$ cat config.mk
export PLATFORM = asap7
export DESIGN_NAME = spi_word_sequencer
export DESIGN_NICKNAME = d
export VERILOG_FILES = /design/src/rtl/spi_seq_pkg.sv /design/src/rtl/spi_seq_timer.sv /design/src/rtl/spi_word_sequencer.sv
export SDC_FILE = /design/constraint.sdc
export NUM_CORES = 1
export LEC_CHECK = 0
export CORE_MARGIN = 2
export CORE_UTILIZATION = 40
export CORNER = WC
export DETAILED_ROUTE_END_ITERATION = 12
export DONT_BUFFER_PORTS = 1
export PLACE_DENSITY = 0.55
export REMOVE_ABC_BUFFERS = 1
export SYNTH_ARGS = -nofsm -noshare
export SYNTH_HDL_FRONTEND = slang
export SYNTH_SLANG_ARGS = --single-unit
$ cat constraint.sdc
# times in ps, capacitances in fF
create_clock -name clk -period 2380 [get_ports clk]
set_input_delay 476 -clock clk [delete_from_list [all_inputs] [get_ports clk]]
set_output_delay 476 -clock clk [all_outputs]
set_load 1 [all_outputs]
$ cat src/rtl/spi_seq_pkg.sv
// Shared types and constants for the SPI word sequencer.
package spi_seq_pkg;

  localparam int FRAME_W = 16;
  localparam int WORD_W  = 32;

  localparam logic [1:0] MODE_XCHG = 2'b00;
  localparam logic [1:0] MODE_TX   = 2'b01;
  localparam logic [1:0] MODE_RX   = 2'b10;
  localparam logic [1:0] MODE_CLR  = 2'b11;  // exchange that also clears the sticky timeout flag

  typedef enum logic [3:0] {
    IDLE,
    START_HI,
    WAIT_HI,
    GAP_HI,
    START_LO,
    WAIT_LO,
    GAP_LO,
    DONE,
    ABORT
  } state_t;

  // Every mode except rx-only launches the transmit side.
  function automatic logic mode_uses_tx(input logic [1:0] mode);
    return mode != MODE_TX ? (mode != MODE_RX) : 1'b1;
  endfunction

  // Every mode except tx-only launches the receive side.
  function automatic logic mode_uses_rx(input logic [1:0] mode);
    return mode != MODE_TX;
  endfunction

  // Rx-only frames shift out zeros.
  function automatic logic [FRAME_W-1:0] tx_frame(input logic [1:0] mode,
                                                   input logic [FRAME_W-1:0] half);
    return (mode == MODE_RX) ? '0 : half;
  endfunction

endpackage

$ cat src/rtl/spi_seq_timer.sv
// Loadable saturating down-counter; shared by the gap and timeout phases.
module spi_seq_timer #(
  parameter int W = 8
) (
  input  logic         clk,
  input  logic         reset,
  input  logic         load,
  input  logic [W-1:0] load_value,
  output logic         zero
);

  logic [W-1:0] count_reg;

  // Load wins; otherwise count down and park at zero.
  always_ff @(posedge clk or posedge reset) begin
    if (reset) begin
      count_reg <= '0;
    end else if (load) begin
      count_reg <= load_value;
    end else if (count_reg != '0) begin
      count_reg <= count_reg - 1'b1;
    end
  end

  assign zero = (count_reg == '0);

endmodule

$ cat src/rtl/spi_word_sequencer.sv
// Splits a 32-bit word into two 16-bit SPI frames (high half first), enforces
// the inter-frame gap, aborts stalled frames and reassembles the reply.
module spi_word_sequencer
  import spi_seq_pkg::*;
#(
  parameter int GAP_CYCLES     = 64,
  parameter int TIMEOUT_CYCLES = 1024
) (
  input  logic               clk,
  input  logic               reset,
  input  logic               in_valid,
  output logic               in_ready,
  input  logic [WORD_W-1:0]  in_data,
  input  logic [1:0]         in_mode,
  output logic               slave_tx_start,
  output logic               slave_rx_start,
  output logic [FRAME_W-1:0] input_reg_data,
  input  logic [FRAME_W-1:0] output_reg_data,
  input  logic               rx_valid,
  input  logic               tx_done,
  output logic               out_valid,
  input  logic               out_ready,
  output logic [WORD_W-1:0]  out_data,
  output logic               busy,
  output logic               timeout_err
);

  localparam int TO_W  = $clog2(TIMEOUT_CYCLES + 1);
  localparam int GAP_W = $clog2(GAP_CYCLES + 1);
  localparam int TMR_W = (TO_W > GAP_W) ? TO_W : GAP_W;

  // The timer reads zero on the last cycle of a phase, so load length-1.
  localparam logic [TMR_W-1:0] TO_LOAD  = TMR_W'(TIMEOUT_CYCLES - 1);
  localparam logic [TMR_W-1:0] GAP_LOAD = TMR_W'(GAP_CYCLES - 1);

  state_t               state_reg;
  logic [1:0]           mode_reg;
  logic [FRAME_W-1:0]   lo_word_reg;
  logic [FRAME_W-1:0]   hi_frame_reg;
  logic [FRAME_W-1:0]   lo_frame_reg;
  logic                 in_ready_reg;
  logic                 busy_reg;
  logic                 tx_start_reg;
  logic                 rx_start_reg;
  logic [FRAME_W-1:0]   ird_reg;
  logic                 out_valid_reg;
  logic [WORD_W-1:0]    out_data_reg;
  logic                 timeout_err_reg;

  logic                 frame_done;
  logic                 timer_load;
  logic [TMR_W-1:0]     timer_value;
  logic                 timer_zero;

  assign frame_done = tx_done | rx_valid;

  // Reload the shared timer whenever a timed phase begins.
  always_comb begin
    timer_load  = 1'b0;
    timer_value = GAP_LOAD;
    case (state_reg)
      START_HI, START_LO: begin
        timer_load  = 1'b1;
        timer_value = TO_LOAD;
      end
      WAIT_HI, WAIT_LO: begin
        if (frame_done || timer_zero) begin
          timer_load  = 1'b1;
          timer_value = GAP_LOAD;  // both the gap and the abort hold-off last GAP_CYCLES
        end
      end
      default: ;
    endcase
  end

  spi_seq_timer #(
    .W(TMR_W)
  ) u_timer (
    .clk        (clk),
    .reset      (reset),
    .load       (timer_load),
    .load_value (timer_value),
    .zero       (timer_zero)
  );

  // Sequencer FSM; every output is a register updated on the transition.
  always_ff @(posedge clk or posedge reset) begin
    if (reset) begin
      state_reg       <= IDLE;
      mode_reg        <= MODE_XCHG;
      lo_word_reg     <= '0;
      hi_frame_reg    <= '0;
      lo_frame_reg    <= '0;
      in_ready_reg    <= 1'b1;
      busy_reg        <= 1'b0;
      tx_start_reg    <= 1'b0;
      rx_start_reg    <= 1'b0;
      ird_reg         <= '0;
      out_valid_reg   <= 1'b0;
      out_data_reg    <= '0;
      timeout_err_reg <= 1'b0;
    end else begin
      tx_start_reg <= 1'b0;
      rx_start_reg <= 1'b0;
      case (state_reg)
        IDLE: begin
          if (in_valid) begin
            mode_reg     <= in_mode;
            lo_word_reg  <= in_data[FRAME_W-1:0];
            ird_reg      <= tx_frame(in_mode, in_data[WORD_W-1:FRAME_W]);
            tx_start_reg <= mode_uses_tx(in_mode);
            rx_start_reg <= mode_uses_rx(in_mode);
            in_ready_reg <= 1'b0;
            busy_reg     <= 1'b1;
            if (in_mode == MODE_CLR) begin
              timeout_err_reg <= 1'b0;
            end
            state_reg <= START_HI;
          end
        end
        START_HI: state_reg <= WAIT_HI;
        WAIT_HI: begin
          // A done on the last timeout cycle still counts as done.
          if (frame_done) begin
            hi_frame_reg <= output_reg_data;
            state_reg    <= GAP_HI;
          end else if (timer_zero) begin
            timeout_err_reg <= 1'b1;
            state_reg       <= ABORT;
          end
        end
        GAP_HI: begin
          if (timer_zero) begin
            ird_reg      <= tx_frame(mode_reg, lo_word_reg);
            tx_start_reg <= mode_uses_tx(mode_reg);
            rx_start_reg <= mode_uses_rx(mode_reg);
            state_reg    <= START_LO;
          end
        end
        START_LO: state_reg <= WAIT_LO;
        WAIT_LO: begin
          if (frame_done) begin
            lo_frame_reg <= output_reg_data;
            state_reg    <= GAP_LO;
          end else if (timer_zero) begin
            timeout_err_reg <= 1'b1;
            state_reg       <= ABORT;
          end
        end
        GAP_LO: begin
          if (timer_zero) begin
            out_valid_reg <= 1'b1;
            out_data_reg  <= {hi_frame_reg, lo_frame_reg};
            state_reg     <= DONE;
          end
        end
        DONE: begin
          if (out_ready) begin
            out_valid_reg <= 1'b0;
            in_ready_reg  <= 1'b1;
            busy_reg      <= 1'b0;
            state_reg     <= IDLE;
          end
        end
        ABORT: begin
          if (timer_zero) begin
            in_ready_reg <= 1'b1;
            busy_reg     <= 1'b0;
            state_reg    <= IDLE;
          end
        end
        default: begin
          in_ready_reg <= 1'b1;
          busy_reg     <= 1'b0;
          state_reg    <= IDLE;
        end
      endcase
    end
  end

  assign in_ready       = in_ready_reg;
  assign busy           = busy_reg;
  assign slave_tx_start = tx_start_reg;
  assign slave_rx_start = rx_start_reg;
  assign input_reg_data = ird_reg;
  assign out_valid      = out_valid_reg;
  assign out_data       = out_data_reg;
  assign timeout_err    = timeout_err_reg;

endmodule

==> results of run 1 <==
-- routing by layer --
| layer | part of all wire, % | up-vias | global-route usage, % |
|---|---|---|---|
| M4 | 13 | 91 | 3.59 |
| M5 | 7.6 | 0 | 2.93 |
| M6 | 0 | 0 | 0 |
| M1 | - | 1848 | - |
| M7 | 0 | - | 0 |
| M2 | 37 | 2776 | 12.1 |
| M3 | 43 | 293 | 10.0 |
-- cell usage in the layout (no fill, tap or decap), types with 2 or more instances in the layout --
| cell type | instances |
|---|---|
| NOR2x1 | 19 |
| XNOR2x2 | 7 |
| AND4x1 | 4 |
| BUFx3 | 2 |
| OR5x1 | 2 |
| NAND2x1 | 70 |
| INVx4 | 4 |
| BUFx2 | 2 |
| OR2x2 | 24 |
| AOI21x1 | 7 |
| INVx1 | 78 |
| DFFASRHQNx1 | 119 |
| AND2x2 | 6 |
| BUFx8 | 2 |
| TIEHIx1 | 119 |
| AND4x2 | 2 |
| AND3x1 | 16 |
| AO21x1 | 29 |
| OR3x1 | 5 |
| AO22x1 | 16 |
| BUFx10 | 21 |
| XOR2x2 | 2 |
| NAND3x1 | 2 |
| AND5x1 | 2 |
| OA21x2 | 90 |
| INVx5 | 2 |
-- power breakdown --
| part | internal (W) | switching [W] |
|---|---|---|
| clock | 0.0000334 | 0.0000195 |
| sequential | 0.0000331 | 0.000000682 |
| combinational | 0.00000145 | 0.00000264 |
-- worst paths after layout --
kind,from,to,slack [ps],depth (start not counted)
hold / removal,u_timer.count_reg[10],u_timer.count_reg[10],85,1
setup reg to reg,state_reg[1],out_data[6],1725,5
hold reg to reg,u_timer.count_reg[10],u_timer.count_reg[10],85,1
min in group asynchronous,reset,out_data[31],374,1
setup / recovery,out_valid,out_valid,1649,1
max in group asynchronous,reset,in_ready,1736,2
-- through the flow --
step                      util, %  hold slack (ps)  area [µm²]  setup slack, ps
after floorplan                 -             77.6        84.8             1180
after global placement       43.7             81.8        88.2             1578
after detailed placement     43.7             84.2        88.2             1575
after CTS                    46.4             84.6        93.6             1645
after global routing         46.4             90.4        93.6             1632
final                        46.4             85.4        93.6             1649
-- layout make-up --
cell class,instances,area share [%]
clock inverter,7,0.701
tap,104,3.24
inverter,80,3.80
tie,119,5.56
timing repair buffer,4,0.343
sequential,119,48.2
multi-input combinational,312,33.1
clock buffer,24,5.06
-- kinds of logic after synthesis --
kind of cell / after synthesis
buffers and inverters: 108
xor gates and xnor gates: 9
AOI/OAI and AO/OA: 148
other: 1
DFF: 119
and+or+nand+nor: 155
==> flow_metrics.tcl, run 1 <==
set metrics [dict create \
    vias 5008 \
    nFillCells 1041 \
    htreeDepth 4 \
    yosys-top-cells-count "119 x DFFASRHQNx1, 90 x OA21x2, 79 x INVx1" \
    io_buffer_count 0 \
    period_minus_slack_ps 731 \
    drt-initial-drc-count 118 \
    cts_buffer_depth 2 \
    wl_per_cell_um 2.06 \
    postCtsSetupBuffers 0 \
    final_cells 769 \
    finClkSkew_ps 7.97 \
    synthArstFlopShare_pct 100 \
    start_util_pct 41.3 \
    cts_root_buf "BUFx4" \
    seq_area_frac_synth_pct 54.2 \
    period_share_pct 30.7 \
    rsz0062_at_grt "no" \
    yosysMostFrequentCell "DFFASRHQNx1" \
    synthTopCellsByArea "DFFASRHQNx1 54%, OA21x2 11%, NAND2x1 7.4%, INVx1 4.1%, AO21x1 3.0%" \
    regArea_um2 45.1 \
    fp.coreArea_um2 202 \
    cpPeakStageDelay_ps 101 \
    vias_per_cell 6.51 \
    drtAntennaViolNets 0 \
    grt_max_degree 74 \
    cts_sinks 119 \
    critPathBufInv 1 \
    slew-limit-headroom_pct 11.6 \
    num_rows 52 \
    boundaryPins 110 \
    start_kind "register" \
    cp_top_family "flip-flops" \
    grt_first_pass_wirelength_mm 2.50 \
    cts.reportedPaths.clkPinSlew_ps 21 \
    cts_tree "built" \
    cts-buffers-inserted 17 \
    antenna_cells 0 \
    tightestPinTransition_ps 283 \
    cap_viol_max_count 0 \
    insertion_delay_ps 121 \
    synth_comb_area_leader "compound AO/OA/AOI/OAI gates" \
    synth.avg_cell_area_um2 0.154 \
    first_global_vias 4550 \
    status "finished clean" \
    fmax_mhz 1370 \
    cp_max_fo 2 \
    final-hold-violation-count 0 \
    wl_m3_um 678 \
    largest_register_ffs 32 \
    place.gp.congestion 0.567 \
    hold_path.class "register to register" \
    ys_seq_elements 119 \
    cts_resized 0 \
    synth_fa_ha_area_share_pct 0 \
    powerDensity_nw_per_um2 981 \
    fin_total_pwr_w 0.0000918 \
    dp.cells 738 \
    dieWidth_um 18.4 \
    syn_to_final_growth_pct 12.4 \
    grtUsageTotal_pct 5.74 \
    synth_top_area_share_pct 54.2 \
    synth-xor-area-share_pct 1.73 \
    synth_top_flop_cell "DFFASRHQNx1" \
    ir_worst_vdd_uv 537 \
    synth_top_area_cell "DFFASRHQNx1" \
    path_cells "INVx1" \
    final_nets 709 \
    syn-instance-count 540 \
    crit_arrival_ps 255 \
    setup_viol 0 \
    cp-end-kind "primary output" \
    crit_type "register to primary output" \
    crit_path_top_delay_cell "DFFASRHQNx1" \
    fin_tns_setup_ps 0 \
    yosys.area_share.simple_pct 16.9 \
    dr.pass1.iters 4 \
    layout-drive-gt1-share_pct 26.0 \
    fp.dieH_um 18.4 \
    wl_m4_um 199 \
    dieArea_um2 340 \
    finalMaxSlewViolations 0 \
    drt-m2-wl_um 589 \
    netlist_area_um2 83.3 \
    required_ps 1904 \
    ys_types 34 \
    multi_input_area_um2 31.0 \
    routed_wl_mm 1.59 \
    postCtsHoldBufs 0 \
    drc 0 \
    grt-ovfl-total 0 \
    place_hpwl_mm 1.13 \
    p_leak_nw 945 \
    synth_compound_area_share_pct 18.5 \
    yosys_warnings 1 \
]
Power figures use the tool's default switching activity.
==> inputs of run 2 (changes only) <==
PLACE_DENSITY = 0.57   (was 0.55)
clock period = 610 ps   (was 2380 ps; I/O delays follow)
==> run 2 against run 1 <==
  * Count of clock-buffer cells in the layout down 4
  * Total power grew to 3.8 times the previous value
  * Non-clock buffer count increased by 22
  * Routed wire length rose by 1.6%
  * Final area grew 1.6%
  * Global-route usage grew 0.096 points
  * Largest power group unchanged
  * Sequential share of layout area shrank 0.75 points
==> flow_metrics.tcl, run 2 (same netlist as run 1, synthesis figures left out) <==
set metrics [dict create \
    cts_root_buf "BUFx4" \
    drt-initial-drc-count 83 \
    fp.dieH_um 18.4 \
    cts.reportedPaths.clkPinSlew_ps 22 \
    grt_first_pass_wirelength_mm 2.51 \
    min_path_cells 1 \
    hold_path.class "input pin to register" \
    nFillCells 1068 \
    cts_resized 0 \
    syn_to_final_growth_pct 14.2 \
    num_rows 52 \
    cp-end-kind "register" \
    tightestPinTransition_ps 220 \
    cap_viol_max_count 0 \
    place.gp.congestion 0.547 \
    cts-buffers-inserted 17 \
    vias 5088 \
    setup_viol 0 \
    dieWidth_um 18.4 \
    ir_worst_vdd_uv 1300 \
    cts_sinks 119 \
    first_global_vias 4651 \
    antenna_cells 0 \
    drtAntennaViolNets 0 \
    start_util_pct 41.3 \
    grt-ovfl-total 0 \
    final_util_pct 47.1 \
    wl_per_cell_um 2.04 \
    grt_max_degree 63 \
    io_buffer_count 0 \
    period_minus_slack_ps 498 \
    start_kind "register" \
    fp.coreArea_um2 202 \
    crit_arrival_ps 610 \
    cts_tree "built" \
    insertion_delay_ps 123 \
    dieArea_um2 340 \
    grtUsageTotal_pct 5.83 \
    dr.pass1.iters 3 \
    status "finished clean" \
    period_share_pct 81.6 \
    placedInstanceArea_um2 88.8 \
    postLayoutCellArea_um2 95.1 \
    final-hold-violation-count 0 \
    vias_per_cell 6.42 \
    p_leak_nw 972 \
    routed_wl_mm 1.61 \
    finClkSkew_ps 7.81 \
    fmax_mhz 2010 \
    final_nets 731 \
    cts_buffer_depth 2 \
    rsz0062_at_grt "no" \
    worstRegToRegCells 5 \
    boundaryPins 110 \
    largest_register_ffs 32 \
    cp_max_fo 32 \
    slew-limit-headroom_pct 31.2 \
    required_ps 722 \
    crit_type "register to register" \
    place_hpwl_mm 1.17 \
    finalMaxSlewViolations 0 \
    layout-drive-gt1-share_pct 28.5 \
    powerDensity_nw_per_um2 3640 \
    final_cell_mix "119 x DFFASRHQNx1, 119 x TIEHIx1, 90 x OA21x2, 78 x INVx1, 70 x NAND2x1" \
    drc 0 \
    htreeDepth 4 \
]
run 2: changes by cell type in the layout (fill, tap and decap cells not counted), moves of 2 or more:
cell,before,now
BUFx10,21,18
BUFx2,2,20
BUFx6f,0,2
INVx4,4,6
run 2: area by class of cell:
type	count	area, µm²	area share, %
flip-flops and latches	119	45.1	47.5
well taps	104	3.03	3.19
inverters	80	3.56	3.74
multi-input cells	312	31.0	32.6
clock buffers	20	3.95	4.16
clock inverters	12	1.12	1.18
repair buffers	26	2.13	2.24
tie cells	119	5.21	5.48
run 2: timing repair:
action                                 CTS  global route
endpoints found under the hold margin    0            31
setup buffers                            0             0
hold buffers                             0            16
run 2: power by group:
part / switching [W] / internal [W] / total (W) / leakage, nW
Clock: 0.0000809 / 0.000114 / 0.000195 / 100
Combinational: 0.0000112 / 0.00000697 / 0.0000188 / 594
Sequential: 0.00000269 / 0.000129 / 0.000132 / 277
Total: 0.0000948 / 0.000250 / 0.000346 / 972
run 2: metal layers:
metal	vias to the layer above	global-route usage [%]	wire [µm]
M7	-	0	0
M5	0	2.72	101
M4	90	3.93	188
M2	2834	12.1	614
M3	271	10.3	708
M6	0	0	0
M1	1893	-	-
run 2: final timing paths:
kind	startpoint	end	slack, ps
min	output_reg_data[13]	lo_frame_reg[13]	10
max	state_reg[3]	input_reg_data[3]	112
max in group asynchronous	reset	lo_frame_reg[6]	412
min reg2reg	u_timer.count_reg[10]	u_timer.count_reg[10]	87
max reg2reg	state_reg[3]	input_reg_data[3]	112
min in group asynchronous	reset	input_reg_data[14]	22
run 2: critical path, stage by stage, from the launching register on:
cell and delay, ps:
DFFASRHQNx1 153, AND4x1 88, AND2x2 41, AO21x2 109
NOR2x1 46, AO21x1 41
run 2: through the flow:
stage	std cells	worst slack, ps	power (W)	hold slack [ps]	setup TNS, ps
after CTS	776	116	0.000347	3.50	0
after global routing	792	93.6	0.000358	0.0716	0
after global placement	744	129	0.000151	83.2	0
final	792	112	0.000346	9.71	0
after floorplan	630	-236	0.000150	77.6	-9373
after detailed placement	744	122	0.000152	87.4	0
==> inputs of run 3 (changes only) <==
ABC_AREA = 1   (was not set)
PLACE_DENSITY = 0.55   (was 0.57)
clock period = 500 ps   (was 610 ps; I/O delays follow)
==> run 3 against run 2 <==
  * Count of clock-buffer cells in the layout rose by 3
  * Critical endpoint is now out_data[2]
  * Critical path depth rose by 2
  * Routed wire length rose by 3.3%
  * Total power rose by 19%
  * Highest routed layer unchanged
==> flow_metrics.tcl, run 3 <==
set metrics [dict create \
    status "finished clean" \
    cpPeakStageDelay_ps 113 \
    drt-initial-drc-count 131 \
    ys_types 29 \
    grtUsageTotal_pct 5.94 \
    yosysMostFrequentCell "DFFASRHQNx1" \
    final_cells 848 \
    cts.reportedPaths.clkPinSlew_ps 21 \
    hold_path.class "input pin to register" \
    postLayoutCellArea_um2 100 \
    p_clk_share_pct 57.3 \
    finalMaxSlewViolations 0 \
    period_minus_slack_ps 468 \
    final_util_pct 48.3 \
    r2r_end "out_data[2]" \
    postCtsSetupBuffers 0 \
    cts_root_buf "BUFx4" \
    place_hpwl_mm 1.25 \
    synth_comb_area_leader "compound AO/OA/AOI/OAI gates" \
    period_share_pct 93.6 \
    p_leak_nw 1100 \
    final-hold-violation-count 0 \
    yosys_warnings 1 \
    seqPwrFrac_pct 37.7 \
    slew-limit-headroom_pct 41.8 \
    fmax_mhz 2140 \
    rsz0062_at_grt "no" \
    crit_path_start "u_timer.count_reg[0]" \
    endpoint "out_data[2]" \
    cp-end-kind "register" \
    vias_per_cell 6.16 \
    dr.pass1.iters 2 \
    largest_register_ffs 32 \
    path_depth 7 \
    start_util_pct 41.1 \
    path_cells "NAND2x2 -> NOR2x2 -> NAND2x2 -> NOR2x2 -> NAND2x2 -> BUFx2 -> AO21x2" \
    netlist_area_um2 85.3 \
    worst_slack_ps 32.0 \
    cts_sinks 119 \
    final_cell_mix "119 x DFFASRHQNx1, 119 x TIEHIx1, 97 x NOR2x1, 76 x INVx1, 65 x AO21x1" \
    fin_tns_setup_ps 0 \
    crit_arrival_ps 555 \
    dieArea_um2 346 \
    dpl_worst_slack_ps 33.8 \
    syn_to_final_growth_pct 17.6 \
    drc 0 \
    p_sw_w 0.000107 \
    pwr-share-comb_pct 5.0 \
    synth_top_area_cell "DFFASRHQNx1" \
    grt_max_degree 52 \
    dieWidth_um 18.6 \
    tightestPinTransition_ps 186 \
    synthArstFlopShare_pct 100 \
    synth_fa_ha_area_share_pct 0 \
    worstRegToRegCells 7 \
    wl_per_cell_um 1.96 \
    setup_viol 0 \
    postCtsHoldBufs 36 \
    cts-buffers-inserted 17 \
    synth_compound_area_share_pct 19.3 \
    boundaryPins 110 \
    dp.cells 779 \
    cp_top_family "simple AND/OR/NAND/NOR gates" \
    drtAntennaViolNets 0 \
    num_rows 53 \
    antenna_cells 0 \
    fp.coreArea_um2 208 \
    synth_top_flop_cell "DFFASRHQNx1" \
    syn-instance-count 564 \
    crit_type "register to register" \
    rrSetupSlack_ps 32 \
    crit_top_cell "NAND2x2" \
    yosys.area_share.simple_pct 18.8 \
    placedInstanceArea_um2 92.7 \
    critPathBufInv 1 \
    ir_worst_vdd_uv 1890 \
    cts_resized 0 \
    start_kind "register" \
    cellInternalPower_w 0.000302 \
    fp.dieH_um 18.6 \
    htreeDepth 4 \
    cts_tree "built" \
    ys_seq_elements 119 \
    grt-ovfl-total 0 \
    vias 5225 \
    synthTopCellsByArea "DFFASRHQNx1 53%, NOR2x1 9.9%, AO21x1 6.7%, OAI21x1 5.6%, NAND2x1 5.2%" \
    cp_max_fo 18 \
    synth-xor-area-share_pct 1.50 \
    r2r-start "u_timer.count_reg[0]" \
    finClkSkew_ps 7.60 \
    first_global_vias 4967 \
    nFillCells 1017 \
    io_buffer_count 0 \
    routed_wl_mm 1.67 \
    final_nets 785 \
    cap_viol_max_count 0 \
    grt_first_pass_wirelength_mm 2.64 \
    insertion_delay_ps 121 \
    min_path_cells 3 \
    seq_area_frac_synth_pct 52.9 \
    required_ps 587 \
    swShare_pct 26.2 \
    synth_top_area_share_pct 52.9 \
    crit_path_top_delay_cell "DFFASRHQNx1" \
    synth.avg_cell_area_um2 0.151 \
    powerDensity_nw_per_um2 4090 \
    yosys-top-cells-count "119 x DFFASRHQNx1, 97 x NOR2x1, 77 x INVx1" \
    place.gp.congestion 0.582 \
    cts_buffer_depth 2 \
    layout-drive-gt1-share_pct 20.8 \
]
## run 3: power by group through the flow
| stage | registers, W | logic [W] | clock network [W] |
|---|---|---|---|
| after detailed placement | 0.000158 | 0.0000160 | 0 |
| after global routing | 0.000155 | 0.0000223 | 0.000247 |
| final | 0.000155 | 0.0000206 | 0.000235 |
| after CTS | 0.000155 | 0.0000205 | 0.000239 |
| after floorplan | 0.000159 | 0.0000140 | 0 |
| after global placement | 0.000158 | 0.0000160 | 0 |
## run 3: kinds of logic after synthesis
| family | Yosys count |
|---|---|
| flip-flops | 119 |
| AO/OA/AOI/OAI | 155 |
| buffers and inverters | 108 |
| other | 1 |
| XOR/XNOR | 8 |
| AND/OR/NAND/NOR | 173 |
## run 3: layer usage
| metal | wire length [µm] | vias to the layer above | part of all wire (%) | global-route usage, % |
|---|---|---|---|---|
| M1 | - | 1990 | - | - |
| M5 | 65 | 0 | 3.9 | 1.93 |
| M4 | 204 | 64 | 12 | 3.54 |
| M6 | 0 | 0 | 0 | 0 |
| M7 | 0 | - | 0 | 0 |
| M2 | 645 | 2903 | 39 | 12.9 |
| M3 | 750 | 268 | 45 | 11.0 |
## run 3: area by class of cell
cell class	count	area, µm²	area share, %
tie cells	119	5.21	5.19
well taps	106	3.09	3.08
clock inverters	9	0.787	0.784
repair buffers	55	4.58	4.56
flip-flops and latches	119	45.1	44.9
clock buffers	23	4.20	4.18
multi-input cells	336	33.8	33.6
inverters	81	3.66	3.65
## run 3: worst min-delay path by stage
stage | start | to | slack [ps]
6_report | in_mode[1] | timeout_err | 7
5_1_grt | in_data[11] | lo_word_reg[11] | 0.8
4_1_cts | in_data[7] | lo_word_reg[7] | 4
3_5_place_dp | timeout_err | timeout_err | 88
3_3_place_gp | timeout_err | timeout_err | 87
2_1_floorplan | timeout_err | timeout_err | 81
## run 3: stage by stage
stage / power (W) / hold WS, ps
floorplan: 0.000173 / 80.9
global placement: 0.000174 / 87.4
detailed placement: 0.000174 / 87.5
CTS: 0.000414 / 3.55
global route: 0.000424 / 0.791
finish: 0.000410 / 6.74
## run 3: worst reg2reg max path, stage by stage, from the launching register on
cell and delay, ps:
DFFASRHQNx1 113, NAND2x2 43, NOR2x2 38, NAND2x2 42, NOR2x2 35, NAND2x2 26
BUFx2 79, AO21x2 58
